**src/rtl/load_store_ctrl.sv**
```systemverilog
// rtl/load_store_ctrl.sv - load/store sequencing FSM for a multicycle datapath
module load_store_ctrl #(
  parameter int         MEM_LAT  = 2,
  parameter logic [2:0] ADDR_SEL = 3'd1,
  parameter logic [2:0] PC_SEL   = 3'd0
) (
  input  logic       clk,
  input  logic       reset,
  input  logic       start,
  input  logic [2:0] op,
  input  logic [1:0] addr_lo,
  output logic       busy,
  output logic       done,
  output logic       err,
  output logic [2:0] mem_addr_sel,
  output logic       mem_w,
  output logic       mds_w,
  output logic [2:0] wdata_sel,
  output logic [1:0] ld_sel,
  output logic       reg_w
);

  typedef enum logic [2:0] {
    IDLE    = 3'd0,
    ADDR    = 3'd1,
    RD_WAIT = 3'd2,
    CAPTURE = 3'd3,
    WB      = 3'd4,
    WRITE   = 3'd5,
    DONE    = 3'd6
  } state_t;

  localparam logic [2:0] OP_LW = 3'b000;
  localparam logic [2:0] OP_LH = 3'b001;
  localparam logic [2:0] OP_LB = 3'b010;
  localparam logic [2:0] OP_SW = 3'b011;
  localparam logic [2:0] OP_SH = 3'b100;
  localparam logic [2:0] OP_SB = 3'b101;

  localparam logic [2:0] CNT_LOAD = 3'(MEM_LAT - 1);

  state_t     state, next_state;
  logic [2:0] op_q;
  logic [1:0] addr_q;
  logic [2:0] cnt;

  function automatic logic is_reject(input logic [2:0] o, input logic [1:0] a);
    case (o)
      OP_LW, OP_SW: is_reject = (a != 2'b00);
      OP_LH, OP_SH: is_reject = a[0];
      OP_LB, OP_SB: is_reject = 1'b0;
      default:      is_reject = 1'b1;
    endcase
  endfunction

  always_ff @(posedge clk or posedge reset) begin
    if (reset) begin
      state  <= IDLE;
      op_q   <= 3'b000;
      addr_q <= 2'b00;
      cnt    <= 3'd0;
    end else begin
      state <= next_state;
      // The request is captured even when rejected so DONE can report err from it.
      if (state == IDLE && start) begin
        op_q   <= op;
        addr_q <= addr_lo;
      end
      if (state != RD_WAIT && next_state == RD_WAIT)
        cnt <= CNT_LOAD;
      else if (state == RD_WAIT && cnt != 3'd0)
        cnt <= cnt - 3'd1;
    end
  end

  always_comb begin
    next_state   = state;
    busy         = 1'b1;
    done         = 1'b0;
    err          = 1'b0;
    mem_addr_sel = PC_SEL;
    mem_w        = 1'b0;
    mds_w        = 1'b0;
    wdata_sel    = 3'd0;
    ld_sel       = 2'd0;
    reg_w        = 1'b0;
    case (state)
      IDLE: begin
        busy = 1'b0;
        if (start)
          next_state = is_reject(op, addr_lo) ? DONE : ADDR;
      end
      ADDR: begin
        mem_addr_sel = ADDR_SEL;
        next_state   = (op_q == OP_SW) ? WRITE : RD_WAIT;
      end
      RD_WAIT: begin
        mem_addr_sel = ADDR_SEL;
        if (cnt == 3'd0)
          next_state = CAPTURE;
      end
      CAPTURE: begin
        mem_addr_sel = ADDR_SEL;
        mds_w        = 1'b1;
        // Sub-word stores read the word first so the write can merge into it.
        next_state   = (op_q == OP_SH || op_q == OP_SB) ? WRITE : WB;
      end
      WB: begin
        reg_w = 1'b1;
        case (op_q)
          OP_LH:   ld_sel = 2'd1;
          OP_LB:   ld_sel = 2'd2;
          default: ld_sel = 2'd0;
        endcase
        next_state = DONE;
      end
      WRITE: begin
        mem_addr_sel = ADDR_SEL;
        mem_w        = 1'b1;
        case (op_q)
          OP_SW:   wdata_sel = 3'd2;
          OP_SH:   wdata_sel = 3'd1;
          default: wdata_sel = 3'd0;
        endcase
        next_state = DONE;
      end
      DONE: begin
        done       = 1'b1;
        err        = is_reject(op_q, addr_q);
        next_state = IDLE;
      end
      default: begin
        busy       = 1'b0;
        next_state = IDLE;
      end
    endcase
  end

endmodule

```
**config.mk**
```make
export PLATFORM = ihp-sg13g2
export DESIGN_NAME = load_store_ctrl
export DESIGN_NICKNAME = d
export VERILOG_FILES = /design/src/rtl/load_store_ctrl.sv
export SDC_FILE = /design/constraint.sdc
export NUM_CORES = 1
export LEC_CHECK = 0
export ABC_AREA = 1
export BUFFER_PORTS_ARGS = -buffer_cell sg13g2_buf_4
export CAP_MARGIN = 5
export CORE_AREA = 30 30 93 96
export CTS_CLUSTER_DIAMETER = 30
export DETAILED_ROUTE_END_ITERATION = 8
export DIE_AREA = 0 0 123 126
export HOLD_SLACK_MARGIN = 0.06
export SLEW_MARGIN = 20
export SYNTH_ARGS = -nofsm -noshare
export SYNTH_HDL_FRONTEND = slang
export SYNTH_SLANG_ARGS = --single-unit
export TNS_END_PERCENT = 30
```
**constraint.sdc**
```tcl
create_clock -name clk -period 0.8 [get_ports clk]
set_input_delay 0.12 -clock clk [delete_from_list [all_inputs] [get_ports clk]]
set_output_delay 0.12 -clock clk [all_outputs]
set_load 0.01 [all_outputs]
```
==> key figures, run 1 <==
Status
  • Status: finished with violations
  • Failing checks: negative setup slack

Global routing
  • Maximum number of pins on one net before global-route repair: 8
  • Remaining Overflow, GRT: 0
  • Global Route Usage Sum: 0.02899
  • First-pass GRT wire length: approximately 5100 um
  • Antenna violations before repair: 0
  • Vias in the first global route: 852

Detailed routing
  • Pre-antenna DRT Iters: 4
  • Vias per cell: 4.908
  • DR DRC count: 0
  • Initial DRC Count: 43
  • Routed WL: 3250 um
  • DRT antenna net count: 0
  • Routed wire per std cell: ~19 um
  • Vias: approximately 850

Critical path
  • WP buf/inv: 3
  • Arrival time at the worst endpoint: 0.85 ns
  • Worst setup path start: op_q[2]$_DFFE_PP0P_
  • Crit path max fanout: 3
  • CP Depth: 7
  • Worst R2R Path Depth: 9
  • Slowest stage delay, CP: 0.21 ns
  • Setup CP Type: flip-flop to output pin
  • Worst R2R End: cnt[1]$_DFFE_PP0P_
  • Ordered list of cells on the worst path: inv_4, buf_2, nand3_1, nand2_1, a221oi_1, nor2b_1, buf_4
  • Crit-path leading delay family: buffers and inverters
  • Crit. End Element: output pin
  • Critical Path RT: 0.68 ns
  • CP Launch Type: flip-flop
  • RR Startpoint: op_q[2]$_DFFE_PP0P_
  • R2R setup slack: -0.17 ns
  • End point of the critical path: err
  • Slowest stage cell, crit path: dfrbpq_2

CTS
  • H-tree levels: 1
  • Clk slew on worst S/H paths: around 0.060 ns
  • Sink Count: 11
  • Clock network latency to the later pin of the worst-skew pair: 0.16 ns
  • CTS tree: built
  • Clock buffer count from CTS: 3
  • Root Driver: buf_2
  • Clock Tree Buf Depth: 2

Finish
  • Layout fillers: 255
  • Multi-input logic area: 691.3 um^2
  • Layout Nets: 183
  • Share of cells above drive strength 1: 0.4138
  • Fin cells: 174
  • Final Util: 0.5448
  • ANT cells: 0
  • Design area: 2185 um^2
  • Reg area: 549.8 um^2
  • Synthesis-to-layout area growth: 63.59%

Pwr
  • Worst VDD drop: 11.55 mV
  • Lkg Pwr: ~130 nW
  • PD cells: 1533 nW/um^2

Timing
  • Final WS setup: -0.1733 ns
  • Final setup fails: 22
  • Skew final: 0.002601 ns
  • Unrepaired setup endpoints after global routing: yes
  • Final cycle utilization of the critical path: 1.217
  • Fmax: 1.027 GHz
  • Slew headroom: 0.9262
  • Least-Margin Pin Slew: between 0.15 and 0.2 ns
  • Max-fanout violation count: 0
  • Max Slew Vio Count: 0
  • Final hold vios: 0
  • Final Critical Period: 0.9733 ns

Yosys
  • Most common cell in the netlist: nand2_1
  • Most used DFF post-synth: dfrbpq_1
  • Synth top area cells: dfrbpq_1 (40%), nand2_1 (12%), nand2_2 (5.7%), nor2_1 (4.9%), nand3_1 (4.8%)
  • Post-Syn Area: between 1000 and 1500 um^2
  • Yosys top cell by area: dfrbpq_1
  • Flops & latches, synth: 11
  • Yosys top cell area share: 0.4035
  • Post-synth top cells: nand2_1 (22), dfrbpq_1 (11), inv_1 (9), nor2_1 (9)
  • Post-Syn Instances: 105
  • Seq/Total Area, Yosys: 0.4035
  • Mapped Avg Cell Area: 12.72 um^2
  • Unique masters post-synth: 23
  • Ys Warns: 1

Placement
  • Cell total after placement: 159
  • Placed cell area: 1887 um^2
  • Hpwl dp: 2558 um
  • Routability cong.: roughly 0.52
  • Buffers on Ports: 18

Floorplan
  • Initial Util: 0.3330
  • TAP cells: 0
  • Die Ht: 126 um
  • Die area: 15500 um^2
  • FP Rows: 17
  • Core area: approximately 4000 um^2
  • IO Pins: 22
  • Die width: around 120 um

Min path
  • Hold Path Class: input pin to flip-flop

Run
  • # Max-Cap Violations: 0
## tightest hold or removal path: cells and delay by family
family | cells | cell delay [ns]
buffers and inverters | 1 | 0.06
and+or+nand+nor | 1 | 0.05
AOI/OAI and AO/OA | 1 | 0.03
## layout make-up
type,instances,area share
Multi-Input combinational cell,72,0.3164
Inverter,17,0.05648
Timing Repair Buffer,67,0.3505
Clock buffer,3,0.01246
Tie cell,3,0.009967
Clock inverter,1,0.002492
Sequential cell,11,0.2517
## flip-flops by register name (all words and copies together), names as in the netlist
signal and count:
cnt 3, op_q 3, state 3, addr_q 2
## kinds of logic after synthesis
logic type                after synthesis  synth area share
other                                   1          0.005435
xor gates and xnor gates                1           0.01087
buffers and inverters                  21            0.1101
DFF                                    11            0.4035
and+or+nand+nor                        59            0.3832
AOI/OAI and AO/OA                      12           0.08693
## report_power, final
part	switching, mW	internal, mW
Combinational	0.888	1.01
Sequential	0.123	1.14
Clock	0.110	0.0786
Total	1.12	2.23
## through the flow
step | hold WS [ns] | setup TNS (ns) | setup WS, ns | power [mW]
after floorplan | 0.2341 | -0.06753 | -0.02251 | 2.055
after global placement | 0.2822 | -0.4316 | -0.08092 | 2.697
after detailed placement | 0.2878 | -0.6336 | -0.1085 | 2.739
after CTS | 0.1238 | -1.810 | -0.1826 | 3.281
after global routing | 0.1252 | -3.653 | -0.2964 | 3.582
final | 0.1223 | -2.222 | -0.1733 | 3.349
## metal layers
| metal | share of wire | track usage | wire length (um) | vias to the layer above |
|---|---|---|---|---|
| Metal1 | - | - | - | 475 |
| Metal2 | 0.55 | 0.07828 | 1773 | 352 |
| Metal3 | 0.41 | 0.04232 | 1332 | 27 |
| Metal4 | 0.044 | 0 | 144 | 0 |
| Metal5 | 0 | 0 | 0 | - |
## worst min path at each step
stage / start / to / slack (ns) / cells past startpoint
floorplan: addr_lo[0] / addr_q[0]$_DFFE_PP0P_ / 0.23 / 2
global placement: addr_q[1]$_DFFE_PP0P_ / addr_q[1]$_DFFE_PP0P_ / 0.28 / 2
detailed placement: addr_q[1]$_DFFE_PP0P_ / addr_q[1]$_DFFE_PP0P_ / 0.29 / 2
CTS: addr_lo[0] / addr_q[0]$_DFFE_PP0P_ / 0.12 / 3
global route: addr_lo[0] / addr_q[0]$_DFFE_PP0P_ / 0.13 / 3
finish: addr_lo[0] / addr_q[0]$_DFFE_PP0P_ / 0.12 / 3
## timing repair
item,CTS,global route
pin swaps,5,2
resized for setup,34,3
hold buffers,0,0
setup endpoints to repair,21,22
setup buffers,8,4
## cell usage in the layout (no fill, tap or decap)
| cell type | n |
|---|---|
| inv_4 | 4 |
| nand2b_1 | 2 |
| buf_1 | 35 |
| inv_2 | 5 |
| xor2_1 | 1 |
| inv_1 | 9 |
| nor2b_2 | 2 |
| o21ai_1 | 7 |
| tielo | 3 |
| buf_4 | 14 |
| nand4_1 | 4 |
| a221oi_1 | 1 |
| nand2_2 | 9 |
| nand2_1 | 20 |
| nor2_1 | 2 |
| dfrbpq_1 | 5 |
| dfrbpq_2 | 6 |
| nor2b_1 | 1 |
| buf_2 | 11 |
| a21oi_2 | 1 |
| a22oi_1 | 1 |
| nor4_1 | 1 |
| a21oi_1 | 2 |
| nor3_2 | 1 |
| nand3_1 | 7 |
| buf_8 | 10 |
| nand3b_1 | 1 |
| nor2_2 | 9 |
No activity file was read; power rests on OpenSTA's default activity.
==> run 2: changes to the inputs <==
==> constraint.sdc (replaced) <==
create_clock -name clk -period 0.9 [get_ports clk]
set_input_delay 0.135 -clock clk [delete_from_list [all_inputs] [get_ports clk]]
set_output_delay 0.135 -clock clk [all_outputs]
set_load 0.01 [all_outputs]
==> run 2 against run 1 <==
Against the previous run:
- the flow still finishes with violations (negative setup slack)
- first-iteration DRC count decreased by 4.7%
- worst hold slack better by 0.022 ns
- critical endpoint unchanged
- sequential power is 12% lower
- clock skew increased by 0.0024 ns
- worst setup slack better by 0.018 ns
- via count down 2.7%
- power is 16% lower
- die area unchanged
- highest routed layer unchanged
- largest power group unchanged
- final cell count down 9.2%
==> key figures, run 2 (synthesized netlist as in run 1, its figures left out) <==
Critical path
  • Ordered list of cells on the worst path: inv_4, nor2_1, nand2_1, nand2_1, a221oi_1, nor2b_1, buf_4
  • Crit-path leading delay family: simple AND/OR/NAND/NOR gates
  • Crit. End Element: output pin
  • Slowest stage delay, CP: 0.21 ns (about the same)
  • RR Startpoint: op_q[0]$_DFFE_PP0P_
  • CP Launch Type: flip-flop
  • Arrival time at the worst endpoint: 0.92 ns (+0.07 ns)
  • WP buf/inv: 2 (-1)
  • Critical Path RT: 0.76 ns (+0.08 ns)
  • Worst setup path start: op_q[2]$_DFFE_PP0P_
  • Setup CP Type: flip-flop to output pin
  • Slowest stage cell, crit path: dfrbpq_2
  • Crit-path most repeated cell: nand2_1
  • Crit path max fanout: 3 (unchanged)

Floorplan
  • Die width: 123 um (unchanged)
  • FP Rows: 17 (unchanged)
  • IO Pins: 22 (unchanged)
  • Die Ht: 126 um (unchanged)
  • Initial Util: 0.3330 (unchanged)
  • Core area: 4010 um^2 (unchanged)
  • Die area: 15500 um^2 (unchanged)
  • TAP cells: 0 (unchanged)

Global routing
  • GR peak layer: Metal2
  • Grt Metal3 use: 0.04322 (+0.0009005)
  • Global Route Usage Sum: 0.02880 (-0.0001933)
  • Vias in the first global route: 833 (-2.2%)
  • Antenna violations before repair: 0 (unchanged)
  • Metal2 Track Usage GR: 0.07619 (-0.002091)
  • Maximum number of pins on one net before global-route repair: 9 (+1)
  • Remaining Overflow, GRT: 0 (unchanged)
  • Metal4 usage in global routing: 0 (unchanged)
  • First-pass GRT wire length: 5083 um (-1.1%)

Detailed routing
  • Pre-antenna DRT Iters: 4 (unchanged)
  • DRT antenna net count: 0 (unchanged)
  • Routed WL: 3203 um (-1.4%)
  • Routed wire per std cell: 20.27 um (+8.5%)
  • Initial DRC Count: 41 (-4.7%)
  • DR DRC count: 0 (unchanged)
  • Vias per cell: 5.259 (+7.2%)
  • Vias: 831 (-2.7%)

Status
  • Status: finished with violations
  • Failing checks: negative setup slack

Pwr
  • PD cells: 1389 nW/um^2 (-9.4%)
  • Worst VDD drop: 23.35 mV (+100%)
  • Total power: 2.797 mW (-16%)
  • Lkg Pwr: 137.2 nW (+8.0%)

CTS
  • Root Driver: buf_2
  • Hold buffers post-CTS: 0 (unchanged)
  • Clock buffer count from CTS: 3 (unchanged)
  • CTS tree: built
  • Clk slew on worst S/H paths: 0.07 ns (about the same)
  • Sink Count: 11 (unchanged)
  • H-tree levels: 1 (unchanged)
  • Clock Tree Buf Depth: 2 (unchanged)
  • Clock network latency to the later pin of the worst-skew pair: 0.16 ns (about the same)

Placement
  • Buffers on Ports: 18 (unchanged)
  • Routability cong.: 0.5229 (+0.25%)
  • Hpwl dp: 2627 um (+2.7%)

Min path
  • Hold Path Class: input pin to flip-flop
  • Hold path startpoint: addr_lo[0]

Timing
  • Final WS setup: -0.1558 ns (+0.01751 ns)
  • Final Critical Period: 1.056 ns
  • Slew headroom: 0.9213 (-0.004861)
  • Final setup TNS: -0.8714 ns (+1.350 ns)
  • Least-Margin Pin Slew: 0.1972 ns (+0.01219 ns)
  • Final cycle utilization of the critical path: 1.173
  • Fmax: 0.9472 GHz
  • Final setup fails: 11 (-50%)
  • Max-fanout violation count: 0 (unchanged)
  • Skew final: 0.005026 ns (+0.002426 ns)
  • Final hold vios: 0 (unchanged)
  • Max Slew Vio Count: 0 (unchanged)
  • Unrepaired setup endpoints after global routing: yes

Finish
  • Top flop regs: cnt x3, op_q x3, state x3
  • Synthesis-to-layout area growth: 50.81%
  • Layout Nets: 167 (-8.7%)
  • Share of cells above drive strength 1: 0.4114 (-0.002401)
  • Commonest non-fill, non-tap cells in the layout: buf_1 (21), nand2_1 (20), buf_4 (15)
  • Commonest non-fill, non-tap cell in the layout: buf_1
  • ANT cells: 0 (unchanged)

Run
  • # Max-Cap Violations: 0 (unchanged)
## run 2: per-stage QoR
step	util	cell area, um^2	setup slack (ns)	hold WS, ns	instances
finish	0.5023	2014	-0.1558	0.1442	158
detailed placement	0.4448	1784	-0.01778	0.2973	146
global route	0.5023	2014	-0.2508	0.1440	158
floorplan	-	1350	0.04232	0.2491	107
CTS	0.4914	1970	-0.1563	0.1413	157
global placement	0.4448	1784	-0.01231	0.2844	146
## run 2: worst paths after layout
check | endpoint | slack, ns | cells past startpoint
worst max-delay path | err | -0.16 | 7
worst max register to register | cnt[1]$_DFFE_PP0P_ | -0.12 | 10
max in group asynchronous | cnt[2]$_DFFE_PP0P_ | 0.48 | 3
worst min-delay path | addr_q[0]$_DFFE_PP0P_ | 0.14 | 3
worst min register to register | cnt[2]$_DFFE_PP0P_ | 0.32 | 2
min in group asynchronous | op_q[1]$_DFFE_PP0P_ | 0.30 | 2
## run 2: timing repair
action	CTS	global route
setup buffers	7	1
resized for setup	24	7
setup endpoints to repair	15	17
pin swaps	7	6
gates cloned	0	0
## run 2: tightest hold or removal path, stage by stage
cell and delay (ns):
buf_4 0.06, nor2_1 0.06, a21oi_1 0.03
## run 2: report_power, final
part | internal [mW] | switching, mW
Sequential | 1.01 | 0.107
Clock | 0.0699 | 0.0983
Combinational | 0.759 | 0.749
## run 2: cell type report
type / instances / area [um^2]
clock buffers: 3 / 27.22
clock inverters: 1 / 5.443
fillers: 251 / 1996
inverters: 17 / 132.5
multi-input cells: 72 / 671.3
flip-flops and latches: 11 / 547.9
tie cells: 3 / 21.77
repair buffers: 51 / 607.8
## run 2: layer usage
metal,up-vias,wire length (um)
Metal5,-,0
Metal4,0,88
Metal3,12,1381
Metal2,375,1733
Metal1,444,-
